[config.mk]
export PLATFORM = ihp-sg13g2
export DESIGN_NAME = mem_access_unit
export DESIGN_NICKNAME = d
export VERILOG_FILES = /design/src/rtl/mem_access_unit.sv
export SDC_FILE = /design/constraint.sdc
export NUM_CORES = 1
export LEC_CHECK = 0
export ABC_AREA = 1
export CORE_MARGIN = 25
export CORE_UTILIZATION = 40
export CTS_CLUSTER_DIAMETER = 40
export DETAILED_ROUTE_END_ITERATION = 16
export DONT_BUFFER_PORTS = 1
export PLACE_DENSITY = 0.6
export SLEW_MARGIN = 30
export SYNTH_ARGS = -nofsm -noshare
export SYNTH_HDL_FRONTEND = slang
export SYNTH_SLANG_ARGS = --single-unit
[constraint.sdc]
create_clock -name Clock -period 2.17 [get_ports Clock]
set_input_delay 0.3255 -clock Clock [delete_from_list [all_inputs] [get_ports Clock]]
set_output_delay 0.3255 -clock Clock [all_outputs]
set_load 0.05 [all_outputs]
[src/rtl/mem_access_unit.sv]
// mem_access_unit: load/store initiator between the memory stage and a
// word-array data memory (Data_Mem) that has no byte enables.
//
// One byte-addressed request is accepted at a time. Loads read the word,
// select the byte/half lane and zero/sign-extend it. Word stores write
// directly. Sub-word stores read the word, merge the new lane and write it
// back. Misaligned or out-of-range requests are rejected without any memory
// strobe.
//
// Ports
//   Clock, ResetN              clock (shared with Data_Mem), async active-low reset
//   ReqValid/ReqReady          request handshake (taken on ReqValid && ReqReady)
//   ReqWrite, ReqSize,
//   ReqSigned, ReqAddr,
//   ReqWData                   request fields (size 00 byte, 01 half, 10 word)
//   RespValid, RespData,
//   RespError                  one-cycle completion pulse, load data, reject flag
//   MemAddress, MemWriteData,
//   MemWriteEnable, MemRead    Data_Mem port set (MemAddress is a word index)
//   MemReadData                Data_Mem ReadData (registered by the memory)
module mem_access_unit #(
  parameter int WORD_BITS = 10
) (
  input  logic        Clock,
  input  logic        ResetN,
  input  logic        ReqValid,
  output logic        ReqReady,
  input  logic        ReqWrite,
  input  logic [1:0]  ReqSize,
  input  logic        ReqSigned,
  input  logic [31:0] ReqAddr,
  input  logic [31:0] ReqWData,
  output logic        RespValid,
  output logic [31:0] RespData,
  output logic        RespError,
  output logic [31:0] MemAddress,
  output logic [31:0] MemWriteData,
  output logic        MemWriteEnable,
  output logic        MemRead,
  input  logic [31:0] MemReadData
);

  typedef enum logic [2:0] {
    S_IDLE,
    S_RD,
    S_CAP,
    S_WR,
    S_RESP
  } state_t;

  state_t      state_q;
  logic        write_q;
  logic        signed_q;
  logic [1:0]  size_q;
  logic [1:0]  lane_q;
  logic [31:0] wdata_q;

  logic        err_d;
  logic [31:0] widx_d;

  // Select the addressed lane of a word and extend it to 32 bits.
  function automatic logic [31:0] load_extract(input logic [31:0] word,
                                               input logic [1:0]  size,
                                               input logic [1:0]  lane,
                                               input logic        sgn);
    logic [7:0]  b;
    logic [15:0] h;
    logic [31:0] r;
    b = word[{lane, 3'b000} +: 8];
    h = lane[1] ? word[31:16] : word[15:0];
    case (size)
      2'b00:   r = sgn ? {{24{b[7]}}, b} : {24'd0, b};
      2'b01:   r = sgn ? {{16{h[15]}}, h} : {16'd0, h};
      default: r = word;
    endcase
    return r;
  endfunction

  // Overlay the low byte/half of the store data onto the fetched word.
  function automatic logic [31:0] store_merge(input logic [31:0] word,
                                              input logic [1:0]  size,
                                              input logic [1:0]  lane,
                                              input logic [31:0] data);
    logic [31:0] r;
    r = word;
    if (size == 2'b00) r[{lane, 3'b000} +: 8] = data[7:0];
    else               r[{lane[1], 4'b0000} +: 16] = data[15:0];
    return r;
  endfunction

  // Reject bad size, misalignment, or any address bit above the memory depth.
  always_comb begin
    err_d = (ReqSize == 2'b11) ||
            (ReqSize == 2'b01 && ReqAddr[0]) ||
            (ReqSize == 2'b10 && ReqAddr[1:0] != 2'b00) ||
            ((ReqAddr >> (WORD_BITS + 2)) != 32'd0);
    widx_d = {{(32 - WORD_BITS){1'b0}}, ReqAddr[WORD_BITS+1:2]};
  end

  // All outputs are registered; strobes default low so each is a single-cycle
  // pulse unless a state explicitly raises it for the next cycle.
  always_ff @(posedge Clock or negedge ResetN) begin
    if (!ResetN) begin
      state_q        <= S_IDLE;
      ReqReady       <= 1'b0;
      RespValid      <= 1'b0;
      RespError      <= 1'b0;
      RespData       <= 32'd0;
      MemAddress     <= 32'd0;
      MemWriteData   <= 32'd0;
      MemWriteEnable <= 1'b0;
      MemRead        <= 1'b0;
      write_q        <= 1'b0;
      signed_q       <= 1'b0;
      size_q         <= 2'b00;
      lane_q         <= 2'b00;
      wdata_q        <= 32'd0;
    end else begin
      RespValid      <= 1'b0;
      RespError      <= 1'b0;
      MemWriteEnable <= 1'b0;
      MemRead        <= 1'b0;
      case (state_q)
        S_IDLE: begin
          // Ready comes up one cycle after reset release and stays up in IDLE.
          ReqReady <= 1'b1;
          if (ReqValid && ReqReady) begin
            ReqReady <= 1'b0;
            write_q  <= ReqWrite;
            signed_q <= ReqSigned;
            size_q   <= ReqSize;
            lane_q   <= ReqAddr[1:0];
            wdata_q  <= ReqWData;
            RespData <= 32'd0;
            if (err_d) begin
              RespValid <= 1'b1;
              RespError <= 1'b1;
              state_q   <= S_RESP;
            end else begin
              MemAddress <= widx_d;
              if (ReqWrite && ReqSize == 2'b10) begin
                MemWriteData   <= ReqWData;
                MemWriteEnable <= 1'b1;
                state_q        <= S_WR;
              end else begin
                MemRead <= 1'b1;
                state_q <= S_RD;
              end
            end
          end
        end
        S_RD: begin
          // Memory registers ReadData at the edge ending this cycle.
          state_q <= S_CAP;
        end
        S_CAP: begin
          if (write_q) begin
            MemWriteData   <= store_merge(MemReadData, size_q, lane_q, wdata_q);
            MemWriteEnable <= 1'b1;
            state_q        <= S_WR;
          end else begin
            RespData  <= load_extract(MemReadData, size_q, lane_q, signed_q);
            RespValid <= 1'b1;
            state_q   <= S_RESP;
          end
        end
        S_WR: begin
          RespValid <= 1'b1;
          state_q   <= S_RESP;
        end
        S_RESP: begin
          ReqReady <= 1'b1;
          state_q  <= S_IDLE;
        end
        default: begin
          state_q <= S_IDLE;
        end
      endcase
    end
  end

endmodule
# Word-level counts from Yosys, hierarchy flattened

Index checks and enable logic that the tools add are counted.

Register bits after elaboration: 104
Input port bits: 103
Output and inout port bits: 101
Logic and storage cells: 88

Add/subtract/negate cells: 2
Equal/unequal tests: 13
Shift-type cells: 5
Multiplexer cells: 36
Bitwise gates (word level): 1
Reductions and logical operators: 17

Operators with widths:

| cell                    | count |
|---|---|
| $mux 32                 | 9 |
| $pmux 32 s2             | 3 |
| $bwmux 32               | 2 |
| $reduce_bool 32->1      | 1 |
| $shift 16x7->32 const A | 1 |
| $shift 8x7->32 const A  | 1 |
| $shiftx 16x7->32        | 1 |
| $shiftx 32x6->8         | 1 |
| $shiftx 8x7->32         | 1 |
| $mux 16                 | 1 |
| $neg 5->7               | 2 |
| $mux 1                  | 13 |
| $pmux 3 s4              | 1 |
| $ne 2x2->1 const B      | 5 |
| $mux 3                  | 3 |
| $eq 3x2->1 const B      | 2 |
| $reduce_and 3->1        | 2 |
| $reduce_bool 2->1       | 3 |
| $reduce_and 5->1        | 1 |
| $eq 2x1->1 const B      | 2 |
| $eq 2x2->1 const B      | 2 |
| $logic_and 1x1->1       | 4 |
| $pmux 1 s2              | 2 |
| $eq 3x1->1 const B      | 1 |
| other kinds (8)         | 10 |

# Depth between registers and ports, before layout

Gate-level depths: netlist (run 1).

Word-level depth: 8
Gate-level depth with buffers: 13
Mapped depth without buffers: 10

# Least setup slack after synthesis (run 1)

Ideal clock, no wire load.

Kind: reg2reg
Start: register ReqReady
End: register MemWriteData[8]
Arrival time: 1.066 ns
Data required time: 2.053 ns
Path slack: 0.987 ns
Stages on the path, launching flop included: 10
Path buffers: 2
Cell sequence: dfrbpq_1 > nand2_1 > nor2b_1 > nand2b_2 > nor2_2 > nor2b_2 > buf_4 > buf_8 > nand2_1 > nand2_1

Cells in the longest elaborated chain, start to end: 3

RTL lines:

| item                              | line | source |
|---|---|---|
| start, declared                   | 27   | `output logic ReqReady,` |
| start signal, assigned            | 105  | `ReqReady <= 1'b0;` |
| start signal, assigned            | 126  | `ReqReady <= 1'b1;` |
| start signal, assigned            | 128  | `ReqReady <= 1'b0;` |
| $logic_and 1x1->1                 | 127  | `if (ReqValid && ReqReady) begin` |
| $ne 2x2->1 (no source line)       | --   |  |
| $reduce_and 5->1 (no source line) | --   |  |
| end signal, assigned              | 142  | `MemWriteData <= ReqWData;` |
| end signal, assigned              | 158  | `MemWriteData <= store_merge(MemReadData, size_q, lane_q, wdata_q);` |
| end, declared                     | 37   | `output logic [31:0] MemWriteData,` |

Every way passes these cells.
A chain may end at the register's enable or synchronous reset.

# Worst setup path after layout (run 1)

Start: register ReqReady
End: register MemWriteData[27]

The elaborated chain is that of the path after synthesis.

==> reports/results.ini, run 1 <==
[outcome]
outcome = finished with violations
violations = max-fanout violations

[die]
start_util = 0.407
die_area_sq_um = 46100
placementRows = 43
io_pins = 204
taps = 0
core_area_sq_um = 26700
die_h_um = 215
die_x_um = 215

[setup_path]
arrival_ns = 1.77
cp_max_fo = 7
start_kind = flop
timing.rr.end = MemWriteData[27]
cp_num_cells = 9
setup.worst_path.end = MemWriteData[27]
crit_start = ReqReady
r2r_start = ReqReady
required_ns = 2.37
critPathMaxStageDelay_ns = 0.34
path_cells = nand2_1, nor2b_1, nand2b_2, nor2_2, nor2b_2, buf_2, buf_1, nand2_1, nand2_1
cpLargestDelayFamily = simple AND/OR/NAND/NOR gates
rr_worst_depth = 9
cp_num_buf_inv = 2
end_kind = flop
path_class = reg -> reg
reg2reg_setup_slack_ns = 0.60
critical-path-slowest-cell = dfrbpq_1
cpMostUsedCell = nand2_1

[placed_design]
gp_congestion = 0.558
hpwl_um = 24200
port_buffers = 0
dpl_cell_area_sq_um = 10800
place_ws_ns = 0.614

[yosys]
synth_seq_area_share = 0.469
synth.distinct_cells = 26
synth_area_sq_um = 10900
yosys_warnings = 1
syn_avg_cell_area_sq_um = 13.7
ys_ff_latch = 104
syn_inst = 792

[cts]
cts_root_buf = buf_8
path_clk_slew_ns = 0.03
clockBufferDepth = 2
clkSinkCount = 104
cts_hold_buf = 0
clock_latency_ns = 0.31
ctsResizeCount = 0
htreeDepth = 4
cts_buffers = 17
cts_setup_buffers = 0
tritoncts = built

[grt]
grt_pass1_wl_um = 41300
overflow = 0
grt_usage = 0.0828
first_global_vias = 5299
antenna_found_initial = 0
grt_max_degree = 105

[cells_and_area]
post-route-util = 0.434
mostFrequentLayoutCells = 299 x nand2_1, 104 x dfrbpq_1, 58 x nor2_1
num-fill-cells = 1663
mostFrequentLayoutCell = nand2_1
layout.nets = 925
drive_above_1_share = 0.0664
area_delta_synth_final_pct = 6.57
design_area_sq_um = 11600
antenna_cells_inserted = 0

[timing]
finalSetupViolCount = 0
drv_fanout = 1
skew_ns = 0.0229
relSlewSlack = 0.888
finalHoldViolCount = 0
final.setup.tns_ns = 0
worst_pin_slew_ns = 0.281
timing.final.crit_period_ns = 1.57
rsz0062_at_grt = false
slew_violations = 0
post-route-period-util = 0.724
fmax_mhz = 636
setup_ws_ns = 0.599

[drt]
totalWireLength_um = 29000
detail_route.iter0.violations = 313
vias = 5296
drtPass1Iterations = 4
post_drt_wl_per_cell_um = 35.1
drcViolationCount = 0
viasPerCell = 6.40
ant_nets = 0

[pwr]
ir_drop_v = 0.0250
p_total_uw = 6020
leakage_uw = 0.995
p_per_area_nw_per_um2 = 520

[min_path]
holdCritPathClass = in -> reg

[flow_run]
drv_cap = 0

cell type report:
type,instances,area [sq um],area share
clock buffers,17,749,0.0648
clock inverters,8,43.5,0.00376
inverters,50,298,0.0257
multi-input cells,575,4840,0.418
flip-flops and latches,104,5090,0.440
tie cells,22,160,0.0138
repair buffers,52,386,0.0334
cell usage after synthesis:
library cell / number / area, sq um
nand2_1: 299 / 2170
dfrbpq_1: 104 / 5090
nor2_1: 58 / 421
a21oi_1: 57 / 517
o21ai_1: 53 / 481
inv_1: 44 / 240
buf_1: 36 / 261
nand3_1: 25 / 227
a22oi_1: 21 / 228
mux2_1: 16 / 290
buf_2: 12 / 109
nand2b_1: 12 / 109
buf_4: 9 / 131
nand2_2: 9 / 98.0
a21oi_2: 7 / 102
nor2_2: 7 / 76.2
buf_8: 5 / 118
inv_2: 4 / 29.0
nor3_1: 4 / 36.3
nor2b_1: 3 / 27.2
nand2b_2: 2 / 29.0
inv_4: 1 / 10.9
inv_8: 1 / 18.1
nor2b_2: 1 / 12.7
nor3_2: 1 / 16.3
tielo: 1 / 7.26
report_power, final:
group	switching [uW]	internal (uW)
Sequential	609	3050
Clock	555	1120
Combinational	441	254
worst min path at each step:
stage           startpoint         end  slack (ns)  cells after the start
6_report        ReqSize[0]   size_q[0]        0.13                      2
5_1_grt         ReqSize[0]   size_q[0]         0.1                      2
4_1_cts        ReqWData[5]  wdata_q[5]         0.1                      2
3_5_place_dp    wdata_q[8]  wdata_q[8]        0.32                      2
3_3_place_gp    wdata_q[8]  wdata_q[8]        0.32                      2
2_1_floorplan   wdata_q[8]  wdata_q[8]        0.29                      2
flip-flops by register name, summed over array words and instances (netlist names):
| signal | cells |
|---|---|
| signed_q | 1 |
| RespError | 1 |
| state_q | 3 |
| ReqReady | 1 |
| MemRead | 1 |
| MemWriteData | 32 |
| size_q | 2 |
| MemWriteEnable | 1 |
| wdata_q | 16 |
| RespValid | 1 |
| lane_q | 2 |
| MemAddress | 10 |
| RespData | 32 |
| write_q | 1 |
through the flow:
| stage | instances | hold slack [ns] |
|---|---|---|
| floorplan | 813 | 0.291 |
| global placement | 803 | 0.325 |
| detailed placement | 803 | 0.321 |
| CTS | 828 | 0.0988 |
| global route | 828 | 0.0976 |
| finish | 828 | 0.128 |
cells by family after synthesis:
kind of cell    Yosys count  share of synthesized area
flops                   104                      0.469
compound gates          138                      0.122
mux                      16                     0.0267
buf+inv                 112                     0.0844
other cells               1                   0.000668
simple gates            421                      0.297
routing by layer:
metal   routed length (um)  track usage
Metal3               13200        0.134
Metal4                1350      0.00452
Metal5                  18            0
Metal2               14500        0.200
Note: power is estimated with default switching activity, not from simulation.
==> run 2, diff against run 1 <==
--- a/config.mk
+++ b/config.mk
@@ -11,7 +11,7 @@
 export CTS_CLUSTER_DIAMETER = 40
 export DETAILED_ROUTE_END_ITERATION = 16
 export DONT_BUFFER_PORTS = 1
-export PLACE_DENSITY = 0.6
+export PLACE_DENSITY = 0.62
 export SLEW_MARGIN = 30
 export SYNTH_ARGS = -nofsm -noshare
 export SYNTH_HDL_FRONTEND = slang
==> constraint.sdc (replaced) <==
create_clock -name Clock -period 1.3 [get_ports Clock]
set_input_delay 0.195 -clock Clock [delete_from_list [all_inputs] [get_ports Clock]]
set_output_delay 0.195 -clock Clock [all_outputs]
set_load 0.05 [all_outputs]
==> run 2 against run 1 <==
Compared with the run above: the flow still finishes with violations (max-fanout violations); register-to-register slack worse by 0.49 ns; via count up 1.3%; clock power up 68%; clock skew down 0.019 ns; utilization up 2.7 points.
==> reports/results.ini, run 2 (same netlist as run 1, synthesis figures left out) <==
[pwr]
p_per_area_nw_per_um2 = 827
ir_drop_v = 0.0615
leakage_uw = 0.963

[timing]
post-route-period-util = 0.932
timing.final.crit_period_ns = 1.21
fmax_mhz = 825
skew_ns = 0.00431
setup_ws_ns = 0.0884
worst_pin_slew_ns = 0.275
relSlewSlack = 0.890
slew_violations = 0
hold_ws_ns = 0.00764
finalSetupViolCount = 0
drv_fanout = 1
finalHoldViolCount = 0

[cells_and_area]
mostFrequentLayoutCells = 297 x nand2_1, 104 x dfrbpq_1, 57 x nor2_1
layout.nets = 972
area_delta_synth_final_pct = 13.1
reg.largest.list = MemWriteData x32, RespData x32, wdata_q x16
design_area_sq_um = 12300
mostFrequentLayoutCell = nand2_1
antenna_cells_inserted = 0
drive_above_1_share = 0.0869
post-route-util = 0.460
finalNonFillerCells = 875

[drt]
drcViolationCount = 0
drtPass1Iterations = 4
viasPerCell = 6.13
detail_route.iter0.violations = 304
post_drt_wl_per_cell_um = 33.1
vias = 5367
totalWireLength_um = 29000
ant_nets = 0

[setup_path]
start_kind = primary input
reg2reg_setup_slack_ns = 0.11
path_cells = dlygate4sd3_1, inv_1, nor2_2, nand2_2, nand2_1, nand2_1, nor2_2, nor2b_2, buf_8, buf_4, nand2_1, nand2_1
cp_num_buf_inv = 4
critPathMaxStageDelay_ns = 0.36
path_class = in -> reg
cpLargestDelayFamily = buffers and inverters
critical-path-slowest-cell = dlygate4sd3_1
cpMostUsedCell = nand2_1
required_ns = 1.48
end_kind = flop
arrival_ns = 1.39
cp_max_fo = 8

[grt]
overflow = 0
grt_max_degree = 105
first_global_vias = 5319
grt_pass1_wl_um = 41000
grt_usage = 0.0827
antenna_found_initial = 0

[die]
core_area_sq_um = 26700
io_pins = 204
die_area_sq_um = 46100
die_h_um = 215
placementRows = 43
start_util = 0.407
taps = 0
die_x_um = 215

[cts]
clock_latency_ns = 0.30
clockBufferDepth = 2
path_clk_slew_ns = 0.03
htreeDepth = 4
clkSinkCount = 104
cts_root_buf = buf_8
tritoncts = built
cts_buffers = 17

[outcome]
outcome = finished with violations
violations = max-fanout violations

[placed_design]
port_buffers = 0
placedCellCount = 822
place_ws_ns = 0.0737
hpwl_um = 23500
dpl_cell_area_sq_um = 11000
gp_congestion = 0.545

[flow_run]
drv_cap = 0

[min_path]
holdCritPathClass = in -> async

-- run 2: changes by cell type in the layout (fill, tap and decap cells not counted), moves of 2 or more --
cell,previous run,this run
nand2_1,299,297
buf_1,47,53
nand2_2,9,11
buf_4,0,5
buf_8,1,6
dlygate4sd3_1,0,25
buf_2,5,11
-- run 2: stage by stage --
stage          setup TNS [ns]  total power, uW
5_1_grt             -0.000381            10600
3_5_place_dp                0             7340
3_3_place_gp                0             7330
2_1_floorplan               0             6950
4_1_cts                     0            10200
6_report                    0            10200
-- run 2: per-layer routing --
| metal | track usage | routed length (um) | vias up |
|---|---|---|---|
| Metal1 | - | - | 2732 |
| Metal2 | 0.199 | 14700 | 2480 |
| Metal3 | 0.137 | 13200 | 153 |
| Metal4 | 0.000962 | 1050 | 2 |
| Metal5 | 0 | 24 | - |
-- run 2: path summary, 6_finish.rpt --
| check | from | to | cells after the start |
|---|---|---|---|
| worst min register to register | wdata_q[15] | wdata_q[15] | 1 |
| worst max register to register | state_q[2] | MemWriteData[22] | 9 |
| worst max-delay path | ReqSize[1] | MemWriteData[11] | 12 |
| worst min-delay path | ResetN | MemWriteData[6] | 0 |
| min in group Clock | ReqWData[9] | wdata_q[9] | 1 |
| max in group asynchronous | ResetN | MemWriteData[28] | 0 |
-- run 2: power by group --
| part | switching (uW) | internal, uW |
|---|---|---|
| Clock | 948 | 1860 |
| Combinational | 749 | 506 |
| Sequential | 1010 | 5090 |
-- run 2: area by class of cell --
class,instances,area (sq um)
tie,22,160
clock inverter,8,43.5
timing repair buffer,99,1080
fill,1627,14400
inverter,50,299
multi-input combinational,575,4860
clock buffer,17,749
sequential,104,5090
-- run 2: timing repair --
action | 4_1_cts | 5_1_grt
setup buffers | 0 | 3
hold buffers | 16 | 9
endpoints found under the hold margin | 16 | 9
endpoints found under the setup margin | 0 | 35
resized for setup | 0 | 8
==> run 3, diff against run 2 <==
==> constraint.sdc (replaced) <==
create_clock -name Clock -period 1.1 [get_ports Clock]
set_input_delay 0.165 -clock Clock [delete_from_list [all_inputs] [get_ports Clock]]
set_output_delay 0.165 -clock Clock [all_outputs]
set_load 0.05 [all_outputs]
==> run 3 against run 2 <==
Compared with the run above: the run ends with negative hold slack, max-fanout violations, negative setup slack unresolved; critical path type is now reg -> reg; critical endpoint is now MemWriteData[10]; first-iteration DRC count increased by 5.9%; total power grew 21%; sequential cell count unchanged; global-route usage is 0.29 points higher; clock power is 18% higher; largest cell class unchanged; die area unchanged; utilization rose by 3.7 points; cell count is 5.4% higher; critical path depth shrank 1; worst setup slack worse by 0.11 ns.
==> reports/results.ini, run 3 (same netlist as run 1, synthesis figures left out) <==
[drt]
vias = 5666
drtPass1Iterations = 4
viasPerCell = 6.15
totalWireLength_um = 30000
detail_route.iter0.violations = 322
post_drt_wl_per_cell_um = 32.5
ant_nets = 0
drcViolationCount = 0

[cts]
tritoncts = built
htreeDepth = 4
path_clk_slew_ns = 0.03
clock_latency_ns = 0.31
cts_root_buf = buf_8
cts_buffers = 17
clkSinkCount = 104
clockBufferDepth = 2

[die]
start_util = 0.407
core_area_sq_um = 26700
taps = 0
die_x_um = 215
placementRows = 43
io_pins = 204
die_area_sq_um = 46100
die_h_um = 215

[timing]
fmax_mhz = 892
setup_ws_ns = -0.0210
timing.final.crit_period_ns = 1.12
skew_ns = 0.0137
slew_violations = 0
finalSetupViolCount = 26
drv_fanout = 1
worst_pin_slew_ns = 0.273
post-route-period-util = 1.02
rsz0062_at_grt = true
hold_ws_ns = -0.0182
finalHoldViolCount = 39
relSlewSlack = 0.891

[setup_path]
path_class = reg -> reg
arrival_ns = 1.30
r2r_start = state_q[0]
reg2reg_setup_slack_ns = -0.02
rr_worst_depth = 11
end_kind = flop
timing.rr.end = MemWriteData[10]
cp_max_fo = 6
required_ns = 1.28
start_kind = flop

[cells_and_area]
layout.nets = 1019
area_delta_synth_final_pct = 22.1
reg.largest.list = MemWriteData x32, RespData x32, wdata_q x16
post-route-util = 0.497
mostFrequentLayoutCells = 281 x nand2_1, 101 x dfrbpq_1, 56 x nor2_1
mostFrequentLayoutCell = nand2_1
num-fill-cells = 1569
design_area_sq_um = 13300
drive_above_1_share = 0.155
antenna_cells_inserted = 0

[placed_design]
port_buffers = 0
hpwl_um = 23800
dpl_cell_area_sq_um = 11500
gp_congestion = 0.551

[grt]
first_global_vias = 5574
overflow = 0
grt_max_degree = 105
antenna_found_initial = 0
grt_pass1_wl_um = 42400
grt_usage = 0.0856

[outcome]
outcome = finished with violations
violations = negative hold slack, max-fanout violations, negative setup slack

[pwr]
leakage_uw = 0.927
ir_drop_v = 0.0120
p_per_area_nw_per_um2 = 928
p_total_uw = 12300

[min_path]
holdCritPathClass = in -> async

[flow_run]
drv_cap = 0

## run 3: cell types whose count changed in the layout (fill, tap and decap cells not counted), sizes merged
cell	change
dlygate4sd3	+6
buf	+41
## run 3: worst max path at each step
stage	startpoint	endpoint	slack, ns	cells after the start
finish	state_q[0]	MemWriteData[10]	-0.02	11
floorplan	state_q[0]	MemWriteData[8]	0.004	13
global route	state_q[0]	MemWriteData[6]	-0.08	11
detailed placement	ReqSize[1]	MemWriteData[21]	-0.07	11
CTS	state_q[2]	MemWriteData[14]	-0.02	11
global placement	state_q[0]	MemWriteData[23]	-0.04	9
## run 3: power by group
part | internal (uW) | switching, uW
clock | 2200 | 1110
combinational | 814 | 1020
sequential | 6010 | 1150
total | 9030 | 3280
## run 3: layer usage
layer   share of wire  wire (um)  global-route usage  vias to the layer above
Metal1              -          -                   -                     2843
Metal3           0.46      13700               0.140                      206
Metal2           0.50      15100               0.209                     2615
Metal4          0.041       1230            0.000385                        2
Metal5        0.00023          7                   0                        -
## run 3: what timing repair did
item                       4_1_cts  5_1_grt
gates cloned                     0        0
hold buffers                    31        0
hold endpoints to repair        31        0
pin swaps                        6       11
setup endpoints to repair       40       99
resized for setup               29       49
setup buffers                    8        3
## run 3: area by class of cell
type,count,area (sq um),area share
Multi-Input combinational cell,575,4940,0.373
Inverter,50,299,0.0226
Sequential cell,104,5100,0.385
Clock inverter,8,43.5,0.00328
Tie cell,22,160,0.0120
Timing Repair Buffer,146,1970,0.148
Clock buffer,17,749,0.0565
## run 3: metrics by stage
| stage | cells | setup WS [ns] | TNS, ns |
|---|---|---|---|
| CTS | 919 | -0.0208 | -0.288 |
| global route | 922 | -0.0843 | -4.41 |
| detailed placement | 855 | -0.0685 | -1.43 |
| global placement | 855 | -0.0416 | -0.472 |
| finish | 922 | -0.0210 | -0.172 |
| floorplan | 813 | 0.00432 | 0 |
## run 3: critical path, cell delays in order (launching register included)
cell and delay [ns]:
dfrbpq_1 0.19, nor2_2 0.06, nand2_2 0.05, inv_1 0.04, nand2_1 0.04, nand2_2 0.05
nor2_2 0.07, nor2b_2 0.18, buf_2 0.13, buf_8 0.08, nand2_1 0.05, nand2_1 0.04
